--- config.mk ---
export PLATFORM = ihp-sg13g2
export DESIGN_NAME = pc_fetch_ctrl
export DESIGN_NICKNAME = d
export VERILOG_FILES = /design/src/rtl/cpu_pkg.sv /design/src/rtl/branch_tgt_fifo.sv /design/src/rtl/pc_fetch_ctrl.sv
export SDC_FILE = /design/constraint.sdc
export NUM_CORES = 1
export LEC_CHECK = 0
export ABC_AREA = 1
export BUFFER_PORTS_ARGS = -buffer_cell sg13g2_buf_2
export CAP_MARGIN = 20
export CORE_UTILIZATION = 55
export CTS_CLUSTER_DIAMETER = 150
export DETAILED_ROUTE_END_ITERATION = 8
export PLACE_DENSITY = 0.83
export SLEW_MARGIN = 0
export SYNTH_ARGS = -nofsm -noshare
export SYNTH_HDL_FRONTEND = slang
export SYNTH_SLANG_ARGS = --single-unit
--- constraint.sdc ---
create_clock -name clk -period 2.9 [get_ports clk]
set_clock_uncertainty 0.05 [all_clocks]
set_input_delay 0.29 -clock clk [delete_from_list [all_inputs] [get_ports clk]]
set_output_delay 0.29 -clock clk [all_outputs]
set_load 0.01 [all_outputs]
--- src/rtl/cpu_pkg.sv ---
// Shared definitions for the fetch side.
// Covers branch opcodes, the branch decode helper and the fetch FSM state type.
package cpu_pkg;

   localparam logic [4:0] OP_BEQ = 5'b10011;
   localparam logic [4:0] OP_BLT = 5'b10100;
   localparam logic [4:0] OP_BGT = 5'b10101;
   localparam logic [4:0] OP_BNE = 5'b10110;

   typedef enum logic {
      RUN   = 1'b0,
      FLUSH = 1'b1
   } fetch_state_t;

   function automatic logic is_branch(input logic [4:0] opcode);
      return (opcode == OP_BEQ) || (opcode == OP_BLT) ||
             (opcode == OP_BGT) || (opcode == OP_BNE);
   endfunction

endpackage

--- src/rtl/branch_tgt_fifo.sv ---
// In-order queue of pending branch targets.
// The head entry is readable combinationally, and clear takes priority over push and pop.
module branch_tgt_fifo #(
   parameter int PC_W  = 16,
   parameter int DEPTH = 4,
   localparam int AW   = $clog2(DEPTH),
   localparam int CW   = $clog2(DEPTH) + 1
) (
   input  logic            clk,
   input  logic            rst,
   input  logic            push,
   input  logic            pop,
   input  logic            clear,
   input  logic [PC_W-1:0] din,
   output logic [PC_W-1:0] dout,
   output logic [CW-1:0]   count
);

   logic [PC_W-1:0] mem_q [DEPTH];
   logic [AW-1:0]   wr_ptr_q, wr_ptr_d;
   logic [AW-1:0]   rd_ptr_q, rd_ptr_d;
   logic [CW-1:0]   count_q, count_d;

   always_comb begin
      wr_ptr_d = wr_ptr_q;
      rd_ptr_d = rd_ptr_q;
      count_d  = count_q;
      if (clear) begin
         wr_ptr_d = '0;
         rd_ptr_d = '0;
         count_d  = '0;
      end else begin
         if (push) wr_ptr_d = wr_ptr_q + 1'b1;
         if (pop)  rd_ptr_d = rd_ptr_q + 1'b1;
         case ({push, pop})
            2'b10:   count_d = count_q + 1'b1;
            2'b01:   count_d = count_q - 1'b1;
            default: count_d = count_q;
         endcase
      end
   end

   always_ff @(posedge clk) begin
      if (rst) begin
         wr_ptr_q <= '0;
         rd_ptr_q <= '0;
         count_q  <= '0;
      end else begin
         wr_ptr_q <= wr_ptr_d;
         rd_ptr_q <= rd_ptr_d;
         count_q  <= count_d;
      end
   end

   // NOTE: storage is deliberately not reset; validity is tracked by count_q alone.
   always_ff @(posedge clk) begin
      if (push && !clear) mem_q[wr_ptr_q] <= din;
   end

   assign dout  = mem_q[rd_ptr_q];
   assign count = count_q;

endmodule

--- src/rtl/pc_fetch_ctrl.sv ---
// Fetch PC owner with predict-not-taken branching.
// A taken resolution redirects the PC to the queued target and holds flush_out for FLUSH_CYCLES.
module pc_fetch_ctrl
   import cpu_pkg::*;
#(
   parameter int              PC_W         = 16,
   parameter int              DEPTH        = 4,
   parameter int              FLUSH_CYCLES = 2,
   parameter logic [PC_W-1:0] RESET_PC     = '0
) (
   input  logic            clk,
   input  logic            rst,
   input  logic            stall_in,
   input  logic            imem_ready,
   input  logic            dec_valid,
   input  logic [4:0]      dec_opcode,
   input  logic [PC_W-1:0] dec_target,
   input  logic            br_resolve_valid,
   input  logic            pc_branch_sel_in,
   output logic [PC_W-1:0] pc_out,
   output logic            pc_valid,
   output logic            flush_out,
   output logic            queue_full,
   output logic            branch_err
);

   localparam int CW   = $clog2(DEPTH) + 1;
   localparam int FC_W = (FLUSH_CYCLES > 1) ? $clog2(FLUSH_CYCLES) : 1;

   fetch_state_t    state_q, state_d;
   logic [PC_W-1:0] pc_q, pc_d;
   logic            pc_valid_q, pc_valid_d;
   logic            flush_q, flush_d;
   logic            err_q, err_d;
   logic [FC_W-1:0] cnt_q, cnt_d;

   logic            push_req, resolve, pop, taken, fifo_push, empty;
   logic [PC_W-1:0] head_tgt;
   logic [CW-1:0]   count;

   branch_tgt_fifo #(.PC_W(PC_W), .DEPTH(DEPTH)) u_fifo (
      .clk   (clk),
      .rst   (rst),
      .push  (fifo_push),
      .pop   (pop),
      .clear (taken),
      .din   (dec_target),
      .dout  (head_tgt),
      .count (count)
   );

   assign empty      = (count == '0);
   assign queue_full = (count == CW'(DEPTH));

   // A full queue still accepts a push when a pop frees a slot in the same cycle.
   always_comb begin
      push_req  = dec_valid && is_branch(dec_opcode) && (state_q == RUN);
      resolve   = br_resolve_valid && (state_q == RUN);
      pop       = resolve && !empty;
      taken     = pop && pc_branch_sel_in;
      fifo_push = push_req && !taken && (!queue_full || pop);
   end

   // NOTE: every next-state signal gets a default first so no latch is inferred.
   always_comb begin
      state_d    = state_q;
      pc_d       = pc_q;
      pc_valid_d = pc_valid_q;
      flush_d    = flush_q;
      err_d      = err_q;
      cnt_d      = cnt_q;
      case (state_q)
         RUN: begin
            pc_valid_d = 1'b1;
            flush_d    = 1'b0;
            if (taken) begin
               pc_d       = head_tgt;
               pc_valid_d = 1'b0;
               flush_d    = 1'b1;
               cnt_d      = FC_W'(FLUSH_CYCLES - 1);
               state_d    = FLUSH;
            end else if (pc_valid_q && imem_ready && !stall_in && !queue_full) begin
               pc_d = pc_q + 1'b1;
            end
            if ((push_req && queue_full && !pop) || (resolve && empty)) err_d = 1'b1;
         end
         FLUSH: begin
            pc_valid_d = 1'b0;
            flush_d    = 1'b1;
            if (cnt_q == '0) begin
               state_d    = RUN;
               flush_d    = 1'b0;
               pc_valid_d = 1'b1;
            end else begin
               cnt_d = cnt_q - 1'b1;
            end
         end
         default: state_d = RUN;
      endcase
   end

   // NOTE: state registers use non-blocking assignments so all flops update together.
   always_ff @(posedge clk) begin
      if (rst) begin
         state_q    <= RUN;
         pc_q       <= RESET_PC;
         pc_valid_q <= 1'b0;
         flush_q    <= 1'b0;
         err_q      <= 1'b0;
         cnt_q      <= '0;
      end else begin
         state_q    <= state_d;
         pc_q       <= pc_d;
         pc_valid_q <= pc_valid_d;
         flush_q    <= flush_d;
         err_q      <= err_d;
         cnt_q      <= cnt_d;
      end
   end

   assign pc_out     = pc_q;
   assign pc_valid   = pc_valid_q;
   assign flush_out  = flush_q;
   assign branch_err = err_q;

endmodule

==> results, run 1 <==
- The flow ran to the end, but the final reports show violations.
- The final reports fail on max-fanout violations.
- The capturing element type of the critical path is a flop.
- For this run, the number of Yosys warnings is 1.
- The vias per cell is 5.68.
- The worst-skew pair later-pin latency is 0.33 ns.
- The maximum clock rate is 515 MHz.
- The path class of the tightest hold or removal check is in2reg.
- The number of nets in the final layout is 726.
- The floorplan step set the die width to 158 um.
- The total placed instance area is 9350 um^2.
- The final core utilization is 66.1%.
- Power comes to 3.38 mW.
- The top fanout value on the critical path is 8.
- For the pin with the worst max-slew slack, the measured transition is 0.267 ns.
- Buffers inserted to repair hold after CTS numbered 0.
- The worst hold margin is 0.102 ns.
- The first global-routing pass estimated 24.6 mm of wire.
- The die covers 24800 um^2.
- Internal power comes to 2.63 mW.
- The share of total power dissipated in sequential elements is 61.9%.
- The overflow left after global routing is 0.
- The primary flip-flop cell chosen by synthesis mapping is sg13g2_dfrbpq_1.
- The number of sinks driven by the clock tree is 93.
- Of the total power, the clock network draws 21.6%.
- The average instance in the mapped netlist occupies 15.5 um^2.
- After detailed routing, the number of remaining DRC violations is 0.
- In this run the power spent charging and discharging nets is 0.749 mW.
- The number of placed instances, taps included is 679.
- TritonCTS created 17 clock buffers.
- Max-cap violations in this run came to 0.
- At the worst endpoint, the required time is 3.05 ns.
- Synthesis handed over a netlist of 534 instances.
- The worst pin sits at a relative slew slack of 89.3%.
- Global routing used 8.62% of the available tracks across all layers.
- The number of endpoints with negative hold slack in the final report is 0.
- 48 I/O pins were placed.
- Once routing completed, OpenROAD measured the worst setup slack at 0.958 ns.
- The placement-stage worst setup slack is 0.899 ns.
- The switching part of the total power is 22.2%.
- The leading area contributor after synthesis is sg13g2_dfrbpq_1.
- After legalization and detailed placement, the total HPWL measured 11.6 mm.
- The mean routed wirelength per cell is 21.5 um.
- Setup repair after global routing left no endpoint under its margin.
- The clock transition at the registers of the reported paths is 0.04 ns.
- For this design, the slowest cell found on the critical path is sg13g2_dfrbpq_1.
- The startpoint kind of the worst setup timing path is a flop.
- The data arrival at the endpoint of the critical path is 2.09 ns.
- The number of levels in the clock H-tree is 4.
- The signal on the critical path passes through nor2_1 -> nand2_1 -> nand2_1 -> inv_1 -> nand2_1 -> nand2_1 -> nor2_1 -> nand2_2 -> buf_1 -> buf_1 -> o21ai_1.
- After routing the design area is 9750 um^2.
- The count of non-filler cells in the finished layout is 699.
- The floorplan row count is 32.
- TritonCTS built the clock tree.
- The shortest period the worst path allows is 1.94 ns.
- The largest vdd supply drop is 9.28 mV.
- The number of max-fanout violations in the final report came to 1.
- The logic gate share of total power is 16.5%.
- The initial utilization of the core area, before any placement, comes to 56.0%.
- The count of buffers added by post-CTS timing repair for setup is 0.
- Summed over its instances, the top area cell type makes up 55.2% of the synthesized netlist area.
- For this design the ratio of total power to cell area is 347 nW/um^2.
- In the finished design, the share of the clock period the worst path needs comes to 67.0%.
- The number of endpoints failing setup at the final stage is 0.
- The synthesized netlist contains 31 unique library cells.
- The tapcell count is 0.
- The number of max-slew violations in the final report is 0.
- The area inside the core boundary is 14700 um^2.
- The critical path class is reg2reg.
- At the end of routability-driven placement, the weighted congestion stood at 0.461.
- The number of gates resized after CTS was 0.
- The total inserted antenna cells is 0.
- The maximum clock path buffer count is 2.
- The via count of the first global-routing pass came to 3997.
- The cell with the most instances after synthesis is sg13g2_nand2_1.
- The post-route antenna net violation count is 0.
- Summed over all cells, the static leakage comes to 353 nW.
- Clock tree synthesis selected as its root buffer the cell sg13g2_buf_4.
- The maximum number of pins on one net before global-route repair is 17.
- The final setup TNS is 0 ns.
- The initial antenna violation count is 0.
- The area growth from synthesis to layout is 18.2%.
- After synthesis the cells add up to 8250 um^2.
- In this design, the critical path's most frequently occurring cell is sg13g2_nand2_1.
- The via count of the routed design is 3972.
- The iteration count of the initial detailed-routing pass is 5.
- The synthesized flop and latch total is 93.
- The height of the die is 158 um.
- The fraction of layout cells with a size suffix above 1 is 11.4%.
- By count the netlist is led by sg13g2_nand2_1, sg13g2_o21ai_1, sg13g2_dfrbpq_1.
- The worst stage delay on the critical path is 0.21 ns.
- For this block, the routed nets add up to 15.0 mm of wire.
- The number of buffers inserted by port buffering is 47.
- Sorting the synthesized cells by area gives the leading types as sg13g2_dfrbpq_1, sg13g2_o21ai_1, sg13g2_nand2_1.
- Sequential elements use 55.2% of the synthesized area.
- The first routing iteration left 271 violations.
- Fill cells in the final layout number 761.
metal layers:
metal	wire, um	up-vias	global-route usage [%]	share of wire, %
Metal3	6120	108	12.6	41
Metal4	585	0	0.0738	3.9
Metal1	-	2072	-	-
Metal2	8350	1792	23.0	55
Metal5	0	-	0	0
worst paths after layout:
path | startpoint | end | slack (ns) | cells after the start
max | u_fifo.count[0]$_SDFFE_PP0P_ | u_fifo.mem_q[0][4]$_DFFE_PP_ | 0.96 | 11
min | rst | pc_out[4]$_SDFFE_PP0P_ | 0.10 | 2
max reg2reg | u_fifo.count[0]$_SDFFE_PP0P_ | u_fifo.mem_q[0][4]$_DFFE_PP_ | 0.96 | 11
min reg2reg | u_fifo.mem_q[1][9]$_DFFE_PP_ | u_fifo.mem_q[1][9]$_DFFE_PP_ | 0.24 | 2
layout make-up:
type | count | area, um^2 | area share (%)
Clock buffer | 17 | 392 | 4.02
Clock inverter | 3 | 16.3 | 0.167
Inverter | 58 | 318 | 3.26
Multi-Input combinational cell | 354 | 3120 | 32.0
Sequential cell | 93 | 4560 | 46.7
Tie cell | 93 | 675 | 6.92
Timing Repair Buffer | 81 | 673 | 6.90
registers in the layout, indices dropped and copies added (netlist names), named ones only:
name             cells
u_fifo.rd_ptr_q      2
u_fifo.count         3
cnt_q                1
flush_out            1
pc_valid             1
pc_out              16
u_fifo.wr_ptr_q      2
branch_err           1
u_fifo.mem_q        64
worst max-delay path: cells and delay by family (launching register included):
kind / cells / cell delay (ns)
simple gates: 7 / 0.99
buf+inv: 3 / 0.44
flops: 1 / 0.21
compound gates: 1 / 0.13
layout by cell type, fill, tap and decap left out, types with 2 or more instances in the layout:
cell and instances:
sg13g2_dfrbpq_1 93, sg13g2_a221oi_1 4, sg13g2_mux2_1 2, sg13g2_nor3_2 4, sg13g2_nor2_1 17, sg13g2_a21o_1 3
sg13g2_nand2_2 6, sg13g2_a22oi_1 12, sg13g2_nor2b_1 5, sg13g2_nand4_1 3, sg13g2_o21ai_1 97, sg13g2_inv_1 60
sg13g2_a21oi_2 2, sg13g2_buf_1 34, sg13g2_nor3_1 5, sg13g2_a21oi_1 53, sg13g2_xor2_1 2, sg13g2_tiehi 93
sg13g2_nand2b_1 7, sg13g2_buf_8 16, sg13g2_and2_1 2, sg13g2_nand3_1 7, sg13g2_buf_2 47, sg13g2_nand2_1 118
logic make-up after synthesis:
group	count (synthesis)	share of synthesized area, %
buffers and inverters	86	6.86
AOI/OAI and AO/OA	171	19.6
DFF	93	55.2
muxes	2	0.440
xor gates and xnor gates	3	0.528
other	1	0.0879
and+or+nand+nor	178	17.3
power groups by stage:
stage / clock, mW / sequential [mW] / combinational (mW)
finish: 0.731 / 2.09 / 0.557
global route: 0.792 / 2.11 / 0.636
CTS: 0.744 / 2.09 / 0.557
detailed placement: 0 / 2.11 / 0.550
global placement: 0 / 2.10 / 0.530
floorplan: 0 / 2.09 / 0.393
Note: power is estimated with default switching activity, not from simulation.
==> run 2: changes to the inputs <==
Settings changed: ABC_AREA 1 to 0.
Clock period 2.9 ns to 1.87 ns, I/O delays scaled along.
==> results, run 2 <==
- The flow ran to the end, but the final reports show violations.
- The checks that failed: max-fanout violations.
- The estimated wirelength of the detail-placed design is 11.4 mm (-2.1%).
- The shortest period the worst path allows is 1.61 ns (-0.331 ns).
- The synthesized instance count came to 413 (-23%).
- The maximum clock rate came to 621 MHz (+21%).
- In the layout the commonest cells are sg13g2_dfrbpq_1, sg13g2_tiehi, sg13g2_mux2_1, sg13g2_buf_2, sg13g2_o21ai_1.
- The number of sinks driven by the clock tree was 93 (unchanged).
- The mean instance size in the synthesized netlist came to 20.9 um^2 (+35%).
- The number of levels in the clock H-tree is 4 (unchanged).
- The area of the die was 25600 um^2 (+3.4%).
- The distinct cell type count after synthesis is 32 (+3.2%).
- The detailed-route wire length is 15.1 mm (+0.13%).
- The top-level port count came to 48 (unchanged).
- The worst min-delay path class is in2reg.
- The post-route antenna net violation count is 0 (unchanged).
- The tree is rooted in a sg13g2_buf_4.
- The capturing element type of the critical path is a flop.
- The die width came to 160 um (+1.7%).
- The critical path in this run is classified as reg2reg.
- The data arrival at the endpoint of the critical path is 1.76 ns (-0.33 ns).
- The vias per cell was 6.28 (+10%).
- The final RePlAce weighted congestion came to 0.495 (+7.4%).
- The overflow left after global routing is 0 (unchanged).
- The top fanout value on the critical path is 7 (-1).
- The leakage power is 369 nW (+4.4%).
- The maximum number of pins on one net before global-route repair is 17 (unchanged).
- The via count of the first global-routing pass is 3604 (-9.8%).
- The logic depth of the worst register-to-register path is 6 (-5).
- The area inside the core boundary is 15100 um^2 (+2.4%).
- The worst setup path is launched from a flop.
- The number of max-slew violations in the final report is 0 (unchanged).
- The remaining design rule violation count was 0 (unchanged).
- The number of nets in the final layout is 617 (-15%).
- The number of endpoints with negative hold slack in the final report is 0 (unchanged).
- The global-route wire length before repair is 23.9 mm (-2.6%).
- The tapcell count is 0 (unchanged).
- The total inserted antenna cells is 0 (unchanged).
- The initial antenna violation count is 0 (unchanged).
- TritonCTS built the clock tree.
- The number of violations reported at the end of detailed-routing iteration 0 is 335 (+24%).
- The actual transition at the worst max-transition pin is 0.421 ns (+0.153 ns).
- The number of max-fanout violations in the final report was 1 (unchanged).
- The worst setup path startpoint is flush_out$_SDFF_PP0_.
- The iteration count of the initial detailed-routing pass is 4 (-1).
- The top-area cell type share of the netlist area is 52.9% (-2.3 points).
- The number of inserted filler cells in the final layout is 657 (-14%).
- The ratio of final minimum period to clock period is 86.1% (+19 points).
- The maximum clock path buffer count was 2 (unchanged).
- Setup repair after global routing left no endpoint under its margin.
- The flip-flop count of the largest register after layout was 64 (unchanged).
- The initial core utilization is 57.1% (+1.1 points).
- The worst register-to-register path ends at pc_out[9]$_SDFFE_PP0P_.
- The number of endpoints failing setup at the final stage is 0 (unchanged).
- The number of buffers inserted by port buffering is 47 (unchanged).
- The worst reg2reg path startpoint is flush_out$_SDFF_PP0_.
- The share of synthesized area occupied by flip-flops and latches is 52.9% (-2.3 points).
- Sorting the synthesized cells by area gives the leading types as sg13g2_dfrbpq_1, sg13g2_mux2_1, sg13g2_mux4_1.
- The area taken by multi-input logic gates came to 3630 um^2 (+16%).
- The largest total area in the synthesized netlist belongs to sg13g2_dfrbpq_1.
- The commonest cells after synthesis are sg13g2_dfrbpq_1, sg13g2_mux2_1, sg13g2_o21ai_1.
- The floorplan row count was 32 (unchanged).
- The via count of the routed design was 3704 (-6.7%).
- The area growth from synthesis to layout is 19.4%.
- The register name with the most flops is u_fifo.mem_q.
- The Yosys warning count is 1 (unchanged).
- By instance count, the leading cell after synthesis is sg13g2_dfrbpq_1.
- The register-to-register setup slack is 0.26 ns (-0.70 ns).
- The flip-flop and latch area is 4560 um^2 (unchanged).
- The mean routed wirelength per cell came to 25.5 um (+19%).
- The total global-route track usage is 8.05% (-0.57 points).
- The power density over the cells is 439 nW/um^2 (+27%).
- The number of buffers created by CTS is 17 (unchanged).
- The critical path required time was 2.01 ns (-1.04 ns).
- The final setup TNS is 0 ns (unchanged).
- The startpoint identified for the worst hold timing path is dec_target[1].
- The largest vdd supply drop is 3.59 mV (-61%).
- The fraction of layout cells with a size suffix above 1 came to 12.4% (+0.93 points).
- The final core utilization was 68.1% (+2.0 points).
- The number of max-cap violations is 0 (unchanged).
- The worst-skew pair later-pin latency came to 0.34 ns (about the same).
- The total standard cell area after synthesis is 8610 um^2 (+4.4%).
- The synthesized flop and latch total is 93 (unchanged).
- The worst relative slew slack is 83.2% (-6.1 points).
- The clock transition at the registers of the reported paths was 0.04 ns (about the same).
- The end point of the critical path is pc_out[9]$_SDFFE_PP0P_.
- The height of the die was 160 um (+1.7%).
- For this run, the leading register cell type out of synthesis is sg13g2_dfrbpq_1.
==> run 2: cell types whose count changed after synthesis, sizes merged, moves of 15 or more <==
| cell | previous run | this run |
|---|---|---|
| a21oi | 55 | 25 |
| mux4 | 0 | 16 |
| inv | 58 | 15 |
| o21ai | 97 | 31 |
| mux2 | 2 | 66 |
| and2 | 2 | 17 |
| nand2 | 124 | 19 |
==> run 2: kinds of logic (layout without fill, tap and decap cells) <==
family | Yosys count | count (layout) | synth area share (%)
muxes | 82 | 82 | 21.0
AOI/OAI and AO/OA | 69 | 69 | 7.86
buffers and inverters | 45 | 130 | 4.91
xor gates and xnor gates | 3 | 3 | 0.506
DFF | 93 | 93 | 52.9
other | 1 | 93 | 0.0843
and+or+nand+nor | 120 | 120 | 12.8
==> run 2: layout make-up <==
class,count,share of cell area (%)
multi-input combinational,274,35.3
timing repair buffer,95,9.10
clock inverter,3,0.159
inverter,15,0.794
tie,93,6.56
clock buffer,17,3.81
sequential,93,44.3
==> run 2: how the worst min path moves through the flow <==
stage                                    endpoint  slack, ns  cells after the start
floorplan                      cnt_q$_SDFFE_PP0P_       0.23                      2
finish               u_fifo.mem_q[2][1]$_DFFE_PP_       0.02                      2
global route        u_fifo.mem_q[2][12]$_DFFE_PP_      0.006                      2
global placement               cnt_q$_SDFFE_PP0P_       0.24                      2
detailed placement        branch_err$_SDFFE_PP0P_       0.24                      2
CTS                  u_fifo.mem_q[3][9]$_DFFE_PP_     0.0006                      2
==> run 2: metal layers <==
| metal | vias up | wire length (um) | track usage (%) |
|---|---|---|---|
| Metal2 | 1698 | 7800 | 21.4 |
| Metal1 | 1839 | - | - |
| Metal4 | 0 | 814 | 0.0882 |
| Metal5 | - | 0 | 0 |
| Metal3 | 167 | 6450 | 11.9 |
==> run 2: report_power, final <==
part	switching [mW]	internal, mW
clock network	0.492	0.650
logic	0.166	0.230
registers	0.0654	2.91
total	0.723	3.79
==> run 2: metrics by stage <==
| stage | hold slack [ns] | power, mW | setup slack [ns] | instances | cell area, um^2 |
|---|---|---|---|---|---|
| floorplan | 0.228 | 3.26 | 0.526 | 505 | 9280 |
| global placement | 0.239 | 3.36 | 0.237 | 553 | 9620 |
| detailed placement | 0.241 | 3.37 | 0.158 | 553 | 9620 |
| CTS | 0.000552 | 4.52 | 0.172 | 578 | 10100 |
| global route | 0.00636 | 4.66 | 0.120 | 590 | 10300 |
| finish | 0.0233 | 4.52 | 0.259 | 590 | 10300 |
==> run 2: critical path, stage by stage (launching register included) <==
cell	delay, ns
sg13g2_dfrbpq_1	0.23
sg13g2_nor2b_1	0.25
sg13g2_nand3_1	0.25
sg13g2_a21oi_1	0.29
sg13g2_buf_2	0.21
sg13g2_o21ai_1	0.08
sg13g2_a21oi_1	0.12
==> run 2: what timing repair did <==
action | in CTS | in global routing
endpoints found under the hold margin | 14 | 18
setup buffers | 0 | 3
endpoints found under the setup margin | 0 | 3
hold buffers | 5 | 9
resized for setup | 0 | 0
==> run 3: changes to the inputs <==
Settings changed: MAX_ROUTING_LAYER set to Metal4.
==> results, run 3 (synthesized netlist as in run 2, its figures left out) <==
- The worst-skew pair later-pin latency is 0.34 ns (about the same).
- The cell-internal power is 3.79 mW (about the same).
- The maximum clock rate was 624 MHz (+0.52%).
- The fraction of layout cells with a size suffix above 1 came to 12.4% (unchanged).
- The post-route antenna net violation count is 0 (unchanged).
- The tree is rooted in a sg13g2_buf_4.
- The number of buffers inserted by port buffering was 47 (unchanged).
- The setup path with the least slack is of type reg2reg.
- The total inserted antenna cells came to 0 (unchanged).
- The flip-flop and latch area is 4560 um^2 (unchanged).
- The number of max-cap violations came to 0 (unchanged).
- The initial antenna violation count was 0 (unchanged).
- The number of inserted filler cells in the final layout is 657 (unchanged).
- The top-level port count came to 48 (unchanged).
- The number of levels in the clock H-tree was 4 (unchanged).
- The logic gate share of total power is 8.8% (about the same).
- The number of endpoints with negative hold slack in the final report is 0 (unchanged).
- The detailed-route wire length is 15.1 mm (+0.11%).
- The number of max-fanout violations in the final report is 1 (unchanged).
- The initial core utilization is 57.1% (unchanged).
- The top cell types in the final layout, fill and taps aside, are sg13g2_dfrbpq_1, sg13g2_tiehi, sg13g2_mux2_1, sg13g2_buf_2, sg13g2_o21ai_1.
- The switching power of the nets is 0.724 mW (+0.15%).
- The number of violations reported at the end of detailed-routing iteration 0 is 337 (+0.60%).
- The final reports fail on max-fanout violations.
- The number of endpoints failing setup at the final stage is 0 (unchanged).
- The register-to-register setup slack was 0.27 ns (about the same).
- The critical path required time is 2.01 ns (about the same).
- The part of the power in the clock network came to 25.3% (about the same).
- The largest vdd supply drop is 3.60 mV (+0.30%).
- The power after layout is 4.52 mW (about the same).
- The final RePlAce weighted congestion came to 0.617 (+25%).
- The total global-route track usage is 11.2% (+3.2 points).
- The area taken by multi-input logic gates is 3630 um^2 (unchanged).
- The switching part of the total power is 16.0% (+0.021 points).
- The portion of total power attributed to sequential cells is 65.9% (about the same).
- Counting flops per register, the top entry is u_fifo.mem_q.
- The via count of the routed design is 3697 (-0.19%).
- The clock transition at the registers of the reported paths was 0.04 ns (about the same).
- The worst hold margin was 0.0229 ns (-0.000487 ns).
- The floorplan row count is 32 (unchanged).
- The via count of the first global-routing pass is 3627 (+0.64%).
- The remaining design rule violation count is 0 (unchanged).
- The flip-flop count of the largest register after layout is 64 (unchanged).
- The final core utilization is 68.1% (unchanged).
- The top fanout value on the critical path is 7 (unchanged).
- The number of sinks driven by the clock tree is 93 (unchanged).
- The area growth from synthesis to layout is 19.4% (unchanged).
- The iteration count of the initial detailed-routing pass is 5 (+1).
- The clock tree from TritonCTS is done.
- The overflow left after global routing was 0 (unchanged).
- The die width came to 160 um (unchanged).
- The worst relative slew slack was 83.5% (+0.31 points).
- The actual transition at the worst max-transition pin is 0.413 ns (-0.00785 ns).
- The maximum number of pins on one net before global-route repair is 17 (unchanged).
- The number of max-slew violations in the final report is 0 (unchanged).
- The data arrival at the endpoint of the critical path is 1.75 ns (about the same).
- The leakage power is 369 nW (unchanged).
- The mean routed wirelength per cell was 25.6 um (+0.11%).
- The area of the die was 25600 um^2 (unchanged).
- The power density over the cells was 439 nW/um^2 (about the same).
- Setup repair after global routing left no endpoint under its margin.
- The height of the die was 160 um (unchanged).
- The global-route wire length before repair is 24.0 mm (+0.33%).
- The number of buffers created by CTS is 17 (unchanged).
- The maximum clock path buffer count was 2 (unchanged).
- The area inside the core boundary is 15100 um^2 (unchanged).
- The number of nets in the final layout was 617 (unchanged).
- The final setup TNS is 0 ns (unchanged).
- The estimated wirelength of the detail-placed design is 11.4 mm (unchanged).
- The capturing element type of the critical path is a flop.
- The shortest period the worst path allows is 1.60 ns (-0.00835 ns).
- The worst min-delay path class is in2reg.
- The run finished, with violations left.
- The vias per cell came to 6.27 (-0.19%).
- STA classifies the critical path startpoint as a flop.
- The tapcell count is 0 (unchanged).
- The ratio of final minimum period to clock period came to 85.7% (-0.45 points).
[run 3: cell counts in the layout (fill, tap and decap cells not counted)]
No cell type changed its count.
[run 3: metal layers]
layer   GRT usage (%)  share of wire [%]  wire (um)
Metal5              -                  0          0
Metal2           21.5                 52       7780
Metal3           11.9                 43       6470
Metal4         0.0882                5.5        829
[run 3: what timing repair did]
item                                    4_1_cts  5_1_grt
gates resized for setup                       0        0
endpoints found under the setup margin        0        3
hold buffers                                  5        9
setup buffers                                 0        3
endpoints found under the hold margin        14       18
[run 3: area by class of cell]
type	instances	share of cell area, %
flip-flops and latches	93	44.3
clock buffers	17	3.81
inverters	15	0.794
multi-input cells	274	35.3
tie cells	93	6.56
repair buffers	95	9.10
clock inverters	3	0.159
[run 3: power groups by stage]
stage | logic (mW) | clock network, mW | registers [mW]
after floorplan | 0.286 | 0 | 2.98
after global placement | 0.363 | 0 | 3.00
after detailed placement | 0.368 | 0 | 3.01
after CTS | 0.379 | 1.16 | 2.98
after global routing | 0.430 | 1.24 | 2.99
final | 0.395 | 1.14 | 2.98
[run 3: path summary, 6_finish.rpt]
path                           start                           end  depth (start not counted)
max             flush_out$_SDFF_PP0_        pc_out[9]$_SDFFE_PP0P_                          6
min                    dec_target[1]  u_fifo.mem_q[1][1]$_DFFE_PP_                          2
max reg2reg     flush_out$_SDFF_PP0_        pc_out[9]$_SDFFE_PP0P_                          6
min reg2reg  branch_err$_SDFFE_PP0P_       branch_err$_SDFFE_PP0P_                          2
[run 3: worst max-delay path: stages (launching register included)]
cell,delay [ns]
sg13g2_dfrbpq_1,0.23
sg13g2_nor2b_1,0.25
sg13g2_nand3_1,0.25
sg13g2_a21oi_1,0.29
sg13g2_buf_2,0.20
sg13g2_o21ai_1,0.07
sg13g2_a21oi_1,0.12
[run 3: through the flow]
stage / setup WS (ns) / std cells / instance area [um^2]
final: 0.267 / 590 / 10300
after global placement: 0.237 / 553 / 9620
after CTS: 0.172 / 578 / 10100
after detailed placement: 0.158 / 553 / 9620
after global routing: 0.120 / 590 / 10300
after floorplan: 0.526 / 505 / 9280
